`src/rtl/uart_trig_ctrl.sv`:
```
// UART trigger control: holds receiver configuration, qualifies UARTtrig matches
// against a programmable occurrence count with optional holdoff, emits one trig pulse.
module uart_trig_ctrl #(
  parameter logic [15:0] BAUD_RST = 16'd5208,
  parameter logic [7:0]  MASK_RST = 8'hFF
) (
  input  logic        clk,
  input  logic        rst_n,
  input  logic        wrt,
  input  logic [2:0]  addr,
  input  logic [7:0]  wdata,
  input  logic        arm,
  input  logic        disarm,
  input  logic        UARTtrig,
  output logic [15:0] baud_cnt,
  output logic [7:0]  match,
  output logic [7:0]  mask,
  output logic        armed,
  output logic        triggered,
  output logic        trig,
  output logic [7:0]  match_cnt,
  output logic        wr_rej
);

  localparam int unsigned CNT_W  = 8;
  localparam int unsigned HOLD_W = 16;

  typedef enum logic [1:0] {
    DISARMED  = 2'd0,
    ARMED     = 2'd1,
    HOLDOFF   = 2'd2,
    TRIGGERED = 2'd3
  } state_t;

  state_t              state, state_nxt;
  logic [CNT_W-1:0]    target;
  logic [HOLD_W-1:0]   holdoff;
  logic [HOLD_W-1:0]   hold_cnt, hold_cnt_nxt;
  logic [CNT_W-1:0]    match_cnt_nxt;
  logic [CNT_W-1:0]    cnt_inc;
  logic [CNT_W-1:0]    eff_target;
  logic                trig_nxt;
  logic                cfg_open;

  // Configuration is only writable while no acquisition is in progress
  assign cfg_open   = (state == DISARMED) || (state == TRIGGERED);
  assign cnt_inc    = (match_cnt == 8'hFF) ? match_cnt : match_cnt + CNT_W'(1);
  assign eff_target = (target == '0) ? CNT_W'(1) : target;

  // Configuration registers
  always_ff @(posedge clk or negedge rst_n) begin
    if (!rst_n) begin
      match    <= 8'h00;
      mask     <= MASK_RST;
      baud_cnt <= BAUD_RST;
      target   <= 8'd1;
      holdoff  <= 16'd0;
    end else if (wrt && cfg_open) begin
      case (addr)
        3'd0:    match          <= wdata;
        3'd1:    mask           <= wdata;
        3'd2:    baud_cnt[7:0]  <= wdata;
        3'd3:    baud_cnt[15:8] <= wdata;
        3'd4:    target         <= wdata;
        3'd5:    holdoff[7:0]   <= wdata;
        3'd6:    holdoff[15:8]  <= wdata;
        default: ;
      endcase
    end
  end

  // State and status registers
  always_ff @(posedge clk or negedge rst_n) begin
    if (!rst_n) begin
      state     <= DISARMED;
      hold_cnt  <= '0;
      match_cnt <= '0;
      trig      <= 1'b0;
      armed     <= 1'b0;
      triggered <= 1'b0;
      wr_rej    <= 1'b0;
    end else begin
      state     <= state_nxt;
      hold_cnt  <= hold_cnt_nxt;
      match_cnt <= match_cnt_nxt;
      trig      <= trig_nxt;
      armed     <= (state_nxt == ARMED) || (state_nxt == HOLDOFF);
      triggered <= (state_nxt == TRIGGERED);
      wr_rej    <= wrt && !cfg_open && (addr != 3'd7);
    end
  end

  // Next-state logic; disarm overrides everything
  always_comb begin
    state_nxt     = state;
    hold_cnt_nxt  = hold_cnt;
    match_cnt_nxt = match_cnt;
    trig_nxt      = 1'b0;
    if (disarm) begin
      state_nxt = DISARMED;
    end else begin
      case (state)
        DISARMED, TRIGGERED: begin
          if (arm) begin
            state_nxt     = ARMED;
            match_cnt_nxt = '0;
          end
        end
        ARMED: begin
          if (UARTtrig) begin
            match_cnt_nxt = cnt_inc;
            if (cnt_inc >= eff_target) begin
              state_nxt = TRIGGERED;
              trig_nxt  = 1'b1;
            end else if (holdoff != '0) begin
              state_nxt    = HOLDOFF;
              hold_cnt_nxt = holdoff;
            end
          end
        end
        HOLDOFF: begin
          if (hold_cnt <= HOLD_W'(1)) begin
            state_nxt    = ARMED;
            hold_cnt_nxt = '0;
          end else begin
            hold_cnt_nxt = hold_cnt - HOLD_W'(1);
          end
        end
        default: state_nxt = DISARMED;
      endcase
    end
  end

endmodule

```
`config.mk`:
```
export PLATFORM = ihp-sg13g2
export DESIGN_NAME = uart_trig_ctrl
export DESIGN_NICKNAME = d
export VERILOG_FILES = /design/src/rtl/uart_trig_ctrl.sv
export SDC_FILE = /design/constraint.sdc
export NUM_CORES = 1
export LEC_CHECK = 0
export BUFFER_PORTS_ARGS = -buffer_cell sg13g2_buf_2
export CORE_MARGIN = 20
export CORE_UTILIZATION = 58
export CTS_CLUSTER_SIZE = 4
export DETAILED_ROUTE_END_ITERATION = 8
export GPL_ROUTABILITY_DRIVEN = 0
export MAX_ROUTING_LAYER = Metal4
export PLACE_DENSITY = 0.82
export SETUP_SLACK_MARGIN = 0.15
export SYNTH_ARGS = -nofsm -noshare
export SYNTH_HDL_FRONTEND = slang
export SYNTH_SLANG_ARGS = --single-unit
```
`constraint.sdc`:
```
create_clock -name clk -period 2.15 [get_ports clk]
set_clock_uncertainty 0.05 [all_clocks]
set_input_delay 0.215 -clock clk [delete_from_list [all_inputs] [get_ports clk]]
set_output_delay 0.215 -clock clk [all_outputs]
set_load 0.02 [all_outputs]
```
==> results of run 1 <==
-- sequential cells by signal, indices dropped and copies added, names as in the netlist --
name,cells
armed,1
baud_cnt,16
hold_cnt,16
holdoff,16
mask,8
match,8
match_cnt,8
state,2
target,8
trig,1
triggered,1
wr_rej,1
-- synth_stat cells (5+ instances only) --
cell,number
nor2b_1,7
buf_1,24
a21o_1,11
buf_4,5
a221oi_1,14
a21oi_1,16
mux2_1,39
nand2b_1,9
inv_1,40
or2_1,5
nor3_1,9
and2_1,5
and3_1,10
buf_8,8
nand3b_1,6
nor4_1,9
o21ai_1,45
dfrbpq_1,86
a22oi_1,12
nor2_1,39
nand2_1,29
nand3_1,29
-- critical path, stage by stage (launching register included) --
cell and delay, ns:
dfrbpq_1 0.26, and4_2 0.26, nand3_1 0.11, a21o_2 0.16, nor4_2 0.15, a221oi_1 0.12
o21ai_1 0.15, buf_1 0.17, buf_1 0.16, a21o_1 0.13, nand3_1 0.08
-- timing repair --
item,in CTS,in global routing
endpoints found under the hold margin,1,0
hold buffers,1,0
resized for setup,0,4
setup buffers,0,3
endpoints found under the setup margin,0,14
-- logic make-up after synthesis --
logic type	after synthesis
buffers and inverters	83
flip-flops	86
multiplexers	39
XOR/XNOR	1
AO/OA/AOI/OAI	100
AND/OR/NAND/NOR	167
-- metrics by stage --
| step | instance area (sq um) | utilization (%) | power (uW) |
|---|---|---|---|
| finish | 9060 | 66.8 | 5060 |
| global route | 9060 | 66.8 | 5270 |
| CTS | 9030 | 66.6 | 5080 |
| detailed placement | 8560 | 63.2 | 4090 |
| global placement | 8560 | 63.2 | 4050 |
| floorplan | 8320 | - | 3730 |
-- power by group --
group	switching [uW]	internal, uW
combinational	518	456
sequential	258	2840
clock	411	575
-- routing by layer --
metal   up-vias  part of all wire (%)  GRT usage [%]
Metal4        0                   3.3              0
Metal2     1682                    48           18.9
Metal3      130                    49           13.8
Metal5        -                     0              -
Metal1     1878                     -              -
-- final cells by class --
class / instances / area (sq um) / area share (%)
flip-flops and latches: 86 / 4210 / 46.5
clock inverters: 10 / 54.4 / 0.601
clock buffers: 17 / 392 / 4.33
repair buffers: 106 / 889 / 9.82
inverters: 40 / 218 / 2.40
multi-input cells: 307 / 3290 / 36.3
-- worst min-delay path by stage --
stage	to	slack (ns)	cells after the start
2_1_floorplan	baud_cnt[10]	0.21	2
6_report	wr_rej	0.03	2
3_3_place_gp	mask[4]	0.22	2
3_5_place_dp	mask[7]	0.23	2
4_1_cts	wr_rej	0.02	2
5_1_grt	wr_rej	0.01	2
==> run summary, run 1 <==
1st-iter DRT viols: 268
vias in the first global route: 3,658
LEAKAGE: 0.335 uW
Pins Over Slew Limit: 0
flop2flop setup slack: 0.22 ns
peak supply drop: 4.19 mV
Worst Hold Class: input pin to flip-flop
Worst EP arrival: 2.09 ns
most frequent cells in the layout: 85 x dfrbpq_1, 61 x buf_2, 50 x inv_1, 45 x o21ai_1, 44 x buf_1
Num CTS Buffers: 17
routed length per instance: 26.9 um
first-pass GRT wire length: 23.7 mm
status: finished, violations left
minimum clock period: 1.93 ns
Row Count: 30
area leader, netlist: dfrbpq_1
largest net degree at the start of global routing: 17
CTS tree: built
failing checks: fanout limit
core region area: 0.0136 sq mm
antenna violations before repair: 0
Clock Latency Late Sink: 0.33 ns
Die ar.: 0.0255 sq mm
CP Launch Type: flip-flop
routed length on Metal2: 7.33 mm
Clock Tree Root: buf_4
# IOs: 61
global route overflow: 0
Starting Density: 61.4%
crit-path max FO: 8
clock slew at reported path FFs: 0.03 ns
Fmax achieved: 517 MHz
pre-CTS WS: 0.198 ns
max-fanout violation count: 1
Port-buffer cells: 60
Synth area leaders: dfrbpq_1 51%, mux2_1 8.5%, o21ai_1 4.9%, nor2_1 3.4%, nand3_1 3.2%
final worst path period share: 89.9%
CP Launch Point: match_cnt[1]
PD cells: 559 mW/mm^2
nets@finish: 575
yosys warns: 1
die width: 160 um
CTS HTree Levels: 4
FF-to-FF End: hold_cnt[9]
final std cells w/o fill: 566
post-synthesis compound-gate area fraction: 12.7%
Placed Cells incl. Taps: 535
Die Ht: 160 um
Syn Nets: 493
Synth top area share: 50.6%
most common cell after layout, fill and taps aside: dfrbpq_1
clk buf depth: 2
Distinct cells, synth: 34
Syn Inst Count: 476
mux contribution to synthesized area: 8.50%
Post-DP HPWL: 11.7 mm
Filler Cells Inserted: 657
setup_tns: 0 ns
Hold WS: 0.0321 ns
Antenna Nets Post-Route: 0
post-synthesis simple-gate area fraction: 18.1%
Setup-failing EPs final: 0
Area Overhead vs Synth: 8.81%
RSZ-0062 raised after global routing: yes
GRT Util Overall: 11.2%
Mapped Area: 0.00832 sq mm
Reg2Reg Depth: 10
XOR/XNOR share of the synthesized area: 0.174%
HP Start: addr[2]
n_diodes: 0
max cap viols: 0
DRT Pass-1 Iters: 4
largest family of logic cells by synthesized area: simple AND/OR/NAND/NOR gates
syn avg cell area: 17.5 sq um
CP Capture Point: hold_cnt[9]
slew margin rel.: 86.3%
Crit path required time: 2.30 ns
clk sinks: 86
ys flop type: dfrbpq_1
DR vias: 3,690
sequential share of the synthesized area: 50.6%
critical path capture point type: flip-flop
type of the worst setup path: flip-flop to flip-flop
drt via density: 6.52
Reg-to-Reg Start: match_cnt[1]
Metal3 WL: 7.39 mm
WL final: 15.2 mm
FF+latch count, synth: 86
tap cells: 0
setup ws final: 0.216 ns
Remaining DRCs: 0
share of layout cells above drive strength 1: 15.4%
Metal4 Wirelength: 495 um
Final Hold Violating Endpoints: 0
Least-Margin Pin Slew: 0.342 ns
Power figures use the tool's default switching activity.
==> inputs of run 2 (changes only) <==
--- a/config.mk
+++ b/config.mk
@@ -11,7 +11,6 @@
 export CTS_CLUSTER_SIZE = 4
 export DETAILED_ROUTE_END_ITERATION = 8
 export GPL_ROUTABILITY_DRIVEN = 0
-export MAX_ROUTING_LAYER = Metal4
 export PLACE_DENSITY = 0.82
 export SETUP_SLACK_MARGIN = 0.15
 export SYNTH_ARGS = -nofsm -noshare
==> constraint.sdc (replaced) <==
create_clock -name clk -period 2.15 [get_ports clk]
set_clock_uncertainty 0.05 [all_clocks]
set_input_delay 0.215 -clock clk [delete_from_list [all_inputs] [get_ports clk]]
set_output_delay 0.215 -clock clk [all_outputs]
set_load 0.1 [all_outputs]
==> run summary, run 2 (synthesis gave the netlist of run 1 again) <==
Num CTS Buffers: 17 (unchanged)
Clock Latency Late Sink: 0.33 ns (about the same)
Final Hold Violating Endpoints: 0 (unchanged)
Worst Hold Class: input pin to flip-flop
Crit path required time: 2.31 ns (about the same)
Port-buffer cells: 60 (unchanged)
pre-CTS WS: 0.127 ns (-0.0714 ns)
Fmax achieved: 526 MHz (+1.7%)
most common cell after layout, fill and taps aside: dfrbpq_1
DR vias: 3,720 (+0.81%)
most frequent cells in the layout: 83 x dfrbpq_1, 66 x buf_2, 51 x buf_1, 50 x inv_1, 45 x o21ai_1
LEAKAGE: 0.332 uW (-0.78%)
Die Ht: 160 um (unchanged)
share of layout cells above drive strength 1: 16.1% (+0.69 points)
type of the worst setup path: flip-flop to flip-flop
Least-Margin Pin Slew: 0.434 ns (+0.0921 ns)
clk buf depth: 2 (unchanged)
Regs by FF count: baud_cnt x16, hold_cnt x16, holdoff x16
slew margin rel.: 82.7% (-3.7 points)
Metal3 WL: 7.37 mm (-0.27%)
Antenna Nets Post-Route: 0 (unchanged)
GRT Util Overall: 8.05% (-3.1 points)
Starting Density: 61.4% (unchanged)
Setup-failing EPs final: 0 (unchanged)
setup ws final: 0.248 ns (+0.0320 ns)
PD cells: 623 mW/mm^2 (+11%)
RSZ-0062 raised after global routing: yes
CTS tree: built
Area Overhead vs Synth: 10.2%
final worst path period share: 88.5% (-1.5 points)
core region area: 0.0136 sq mm (unchanged)
Hold WS: 0.0289 ns (-0.00318 ns)
DR top layer: Metal4
Remaining DRCs: 0 (unchanged)
global route overflow: 0 (unchanged)
routed length per instance: 26.5 um (-1.6%)
Filler Cells Inserted: 639 (-2.7%)
vias in the first global route: 3,781 (+3.4%)
CTS HTree Levels: 4 (unchanged)
nets@finish: 583 (+1.4%)
Worst EP arrival: 2.06 ns (-0.03 ns)
status: finished, violations left
failing checks: fanout limit
antenna violations before repair: 0 (unchanged)
crit-path max FO: 8 (unchanged)
DRT Pass-1 Iters: 4 (unchanged)
peak supply drop: 6.50 mV (+55%)
Row Count: 30 (unchanged)
n_diodes: 0 (unchanged)
routed length on Metal2: 7.37 mm (+0.61%)
1st-iter DRT viols: 234 (-13%)
WL final: 15.3 mm (+0.71%)
max-fanout violation count: 1 (unchanged)
die width: 160 um (unchanged)
Pins Over Slew Limit: 0 (unchanged)
clk sinks: 86 (unchanged)
Metal4 Wirelength: 577 um (+17%)
Clock Tree Root: buf_4
tap cells: 0 (unchanged)
critical path capture point type: flip-flop
clock slew at reported path FFs: 0.04 ns (about the same)
setup_tns: 0 ns (unchanged)
max cap viols: 0 (unchanged)
# IOs: 61 (unchanged)
Post-DP HPWL: 11.6 mm (-0.96%)
first-pass GRT wire length: 23.9 mm (+0.61%)
CP Launch Type: flip-flop
drt via density: 6.42 (-1.5%)
Die ar.: 0.0255 sq mm (unchanged)
largest net degree at the start of global routing: 17 (unchanged)
minimum clock period: 1.90 ns (-0.0320 ns)
run 2: changes by cell type in the layout (fill, tap and decap cells not counted), moves of 2 or more:
cell,delta
buf_2,+5
dfrbpq_2,+2
dfrbpq_1,-2
buf_1,+7
run 2: where the power goes:
group | internal, uW | switching (uW)
logic | 465 | 1130
clock network | 601 | 419
registers | 2840 | 254
total | 3910 | 1800
run 2: metal layers:
metal,up-vias,GRT usage [%]
Metal5,-,0
Metal4,0,0
Metal3,110,14.0
Metal2,1712,18.7
Metal1,1898,-
run 2: layout make-up:
class / count / area [sq um] / area share [%]
clock buffer: 22 / 428 / 4.67
clock inverter: 10 / 54.4 / 0.594
inverter: 40 / 218 / 2.37
multi-input combinational: 307 / 3290 / 35.8
sequential: 86 / 4220 / 46.0
timing repair buffer: 114 / 965 / 10.5
run 2: worst paths after layout:
check	start	endpoint	slack, ns	depth (start not counted)
max	match_cnt[1]	hold_cnt[1]	0.25	10
min	wrt	wr_rej	0.03	3
max reg2reg	match_cnt[1]	hold_cnt[1]	0.25	10
min reg2reg	baud_cnt[10]	baud_cnt[10]	0.23	2
max in group asynchronous	rst_n	target[3]	1.36	4
min in group asynchronous	rst_n	holdoff[1]	0.04	1
run 2: through the flow:
step / area (sq um) / power (uW) / std cells / utilization (%)
5_1_grt: 9170 / 5910 / 579 / 67.7
3_5_place_dp: 8570 / 4700 / 535 / 63.3
2_1_floorplan: 8330 / 4350 / 476 / -
4_1_cts: 9110 / 5720 / 572 / 67.2
3_3_place_gp: 8570 / 4660 / 535 / 63.3
6_report: 9170 / 5710 / 579 / 67.7
run 2: critical path, stage by stage (launching register included):
cell	delay (ns)
dfrbpq_1	0.26
and4_2	0.27
nand3_1	0.10
a21o_2	0.15
nor4_2	0.15
a221oi_1	0.13
o21ai_1	0.12
buf_2	0.14
buf_1	0.17
a21o_1	0.15
nand3_1	0.08
run 2: repair_timing:
item,4_1_cts,5_1_grt
gates resized for setup,0,1
pin swaps,1,4
setup endpoints to repair,6,10
setup buffers,3,7
hold endpoints to repair,2,0
hold buffers,2,0
==> inputs of run 3 (changes only) <==
--- a/config.mk
+++ b/config.mk
@@ -11,7 +11,7 @@
 export CTS_CLUSTER_SIZE = 4
 export DETAILED_ROUTE_END_ITERATION = 8
 export GPL_ROUTABILITY_DRIVEN = 0
-export PLACE_DENSITY = 0.82
+export PLACE_DENSITY_LB_ADDON = 0.2
 export SETUP_SLACK_MARGIN = 0.15
 export SYNTH_ARGS = -nofsm -noshare
 export SYNTH_HDL_FRONTEND = slang
==> run summary, run 3 (synthesis gave the netlist of run 1 again) <==
critical path capture point type: flip-flop
routed length per instance: 26.7 um (+0.87%)
n_diodes: 0 (unchanged)
Filler Cells Inserted: 651 (+1.9%)
FF-to-FF End: hold_cnt[11]
hold endpoint: wr_rej
PD cells: 625 mW/mm^2 (+0.31%)
max cap viols: 0 (unchanged)
Gate power share: 27.9% (about the same)
clock slew at reported path FFs: 0.04 ns (about the same)
WL final: 15.3 mm (unchanged)
Regs by FF count: baud_cnt x16, hold_cnt x16, holdoff x16
DRT Pass-1 Iters: 4 (unchanged)
internal power: 3910 uW (about the same)
Post-DP HPWL: 11.8 mm (+1.4%)
GRT Util Overall: 8.24% (+0.19 points)
Antenna Nets Post-Route: 0 (unchanged)
Reg power frac: 54.3% (about the same)
Clock Power Share: 17.8% (about the same)
Num CTS Buffers: 17 (unchanged)
LEAKAGE: 0.328 uW (-1.1%)
Starting Density: 61.4% (unchanged)
largest net degree at the start of global routing: 17 (unchanged)
DR vias: 3,662 (-1.6%)
vias in the first global route: 3,875 (+2.5%)
die width: 160 um (unchanged)
Setup-failing EPs final: 0 (unchanged)
most frequent cells in the layout: 83 x dfrbpq_1, 62 x buf_2, 50 x inv_1, 49 x buf_1, 45 x o21ai_1
busiest grt layer: Metal2
drt via density: 6.38 (-0.70%)
CP Launch Type: flip-flop
Metal2 usage: 18.9% (+0.25 points)
failing checks: fanout limit
Worst Hold Class: input pin to flip-flop
global route overflow: 0 (unchanged)
Reg-to-Reg Start: match_cnt[1]
sw power: 1800 uW (-0.16%)
Pins Over Slew Limit: 0 (unchanged)
status: finished, violations left
antenna violations before repair: 0 (unchanged)
Final Hold Violating Endpoints: 0 (unchanged)
Area Overhead vs Synth: 9.72%
hold path depth: 3 (unchanged)
Row Count: 30 (unchanged)
max-fanout violation count: 1 (unchanged)
most common cell after layout, fill and taps aside: dfrbpq_1
RSZ-0062 raised after global routing: no
slew margin rel.: 85.9% (+3.2 points)
clk buf depth: 2 (unchanged)
Crit path required time: 2.30 ns (about the same)
Die ar.: 0.0255 sq mm (unchanged)
register area: 0.00422 sq mm (unchanged)
first-pass GRT wire length: 24.6 mm (+3.1%)
1st-iter DRT viols: 208 (-11%)
Clock Tree Root: buf_4
clk sinks: 86 (unchanged)
Multi-input gate area: 0.00329 sq mm (unchanged)
# IOs: 61 (unchanged)
Design Power: 5710 uW (about the same)
CTS tree: built
Die Ht: 160 um (unchanged)
Least-Margin Pin Slew: 0.354 ns (-0.0807 ns)
Fmax achieved: 524 MHz (-0.40%)
flop2flop setup slack: 0.24 ns (about the same)
type of the worst setup path: flip-flop to flip-flop
tap cells: 0 (unchanged)
CTS HTree Levels: 4 (unchanged)
share of layout cells above drive strength 1: 15.7% (-0.38 points)
switch share: 31.5% (about the same)
setup_tns: 0 ns (unchanged)
crit-path max FO: 8 (unchanged)
peak supply drop: 4.63 mV (-29%)
setup ws final: 0.241 ns (-0.00772 ns)
Worst EP arrival: 2.06 ns (about the same)
nets@finish: 578 (-0.86%)
Metal3 usage: 14.4% (+0.42 points)
Reg2Reg Depth: 10 (unchanged)
HP Start: wrt
minimum clock period: 1.91 ns (+0.00772 ns)
Remaining DRCs: 0 (unchanged)
Port-buffer cells: 60 (unchanged)
Clock Latency Late Sink: 0.33 ns (about the same)
final worst path period share: 88.8% (+0.36 points)
core region area: 0.0136 sq mm (unchanged)
grt Metal4 use: 0.0705% (+0.071 points)
pre-CTS WS: 0.145 ns (+0.0178 ns)
run 3: changes by cell type in the layout (fill, tap and decap cells not counted), sizes merged:
cell	previous run	this run
buf	134	129
run 3: worst max-delay path by stage:
| stage | from | endpoint | cells after the start |
|---|---|---|---|
| floorplan | match_cnt[1] | hold_cnt[14] | 12 |
| global placement | match_cnt[1] | hold_cnt[6] | 9 |
| detailed placement | match_cnt[1] | hold_cnt[4] | 9 |
| CTS | match_cnt[1] | hold_cnt[7] | 9 |
| global route | target[6] | hold_cnt[11] | 10 |
| finish | match_cnt[1] | hold_cnt[11] | 10 |
run 3: critical path, stage by stage (launching register included):
cell and delay (ns):
dfrbpq_1 0.25, and4_2 0.26, nand3_1 0.10, a21o_2 0.15, nor4_2 0.15, a221oi_1 0.12, o21ai_1 0.24, buf_1 0.15
buf_1 0.12, a221oi_1 0.10, o21ai_1 0.10
run 3: final cells by class:
class | instances | share of cell area, %
clock buffer | 22 | 4.69
clock inverter | 10 | 0.596
inverter | 40 | 2.38
multi-input combinational | 307 | 36.0
sequential | 86 | 46.2
timing repair buffer | 109 | 10.2
run 3: timing repair:
item                                    4_1_cts  5_1_grt
endpoints found under the setup margin        0       16
endpoints found under the hold margin         2        0
hold buffers                                  2        0
gates resized for setup                       0        1
setup buffers                                 0        6
run 3: power by group through the flow:
stage / Combinational, uW / Clock, uW / Sequential (uW)
floorplan: 849 / 0 / 3500
global placement: 1560 / 0 / 3100
detailed placement: 1590 / 0 / 3120
CTS: 1590 / 1030 / 3100
global route: 1690 / 1080 / 3140
finish: 1590 / 1020 / 3100
run 3: routing by layer:
metal	wire [um]	vias up	part of all wire (%)
Metal4	406	0	2.6
Metal5	0	-	0
Metal3	7530	76	49
Metal1	-	1893	-
Metal2	7380	1693	48
run 3: metrics by stage:
stage          util (%)  cells  hold WS, ns  instance area (sq um)
2_1_floorplan         -    476        0.213                   8330
3_3_place_gp       63.2    534        0.221                   8570
3_5_place_dp       63.2    534        0.226                   8570
4_1_cts            67.0    568       0.0253                   9080
5_1_grt            67.4    574       0.0232                   9130
6_report           67.4    574       0.0333                   9130
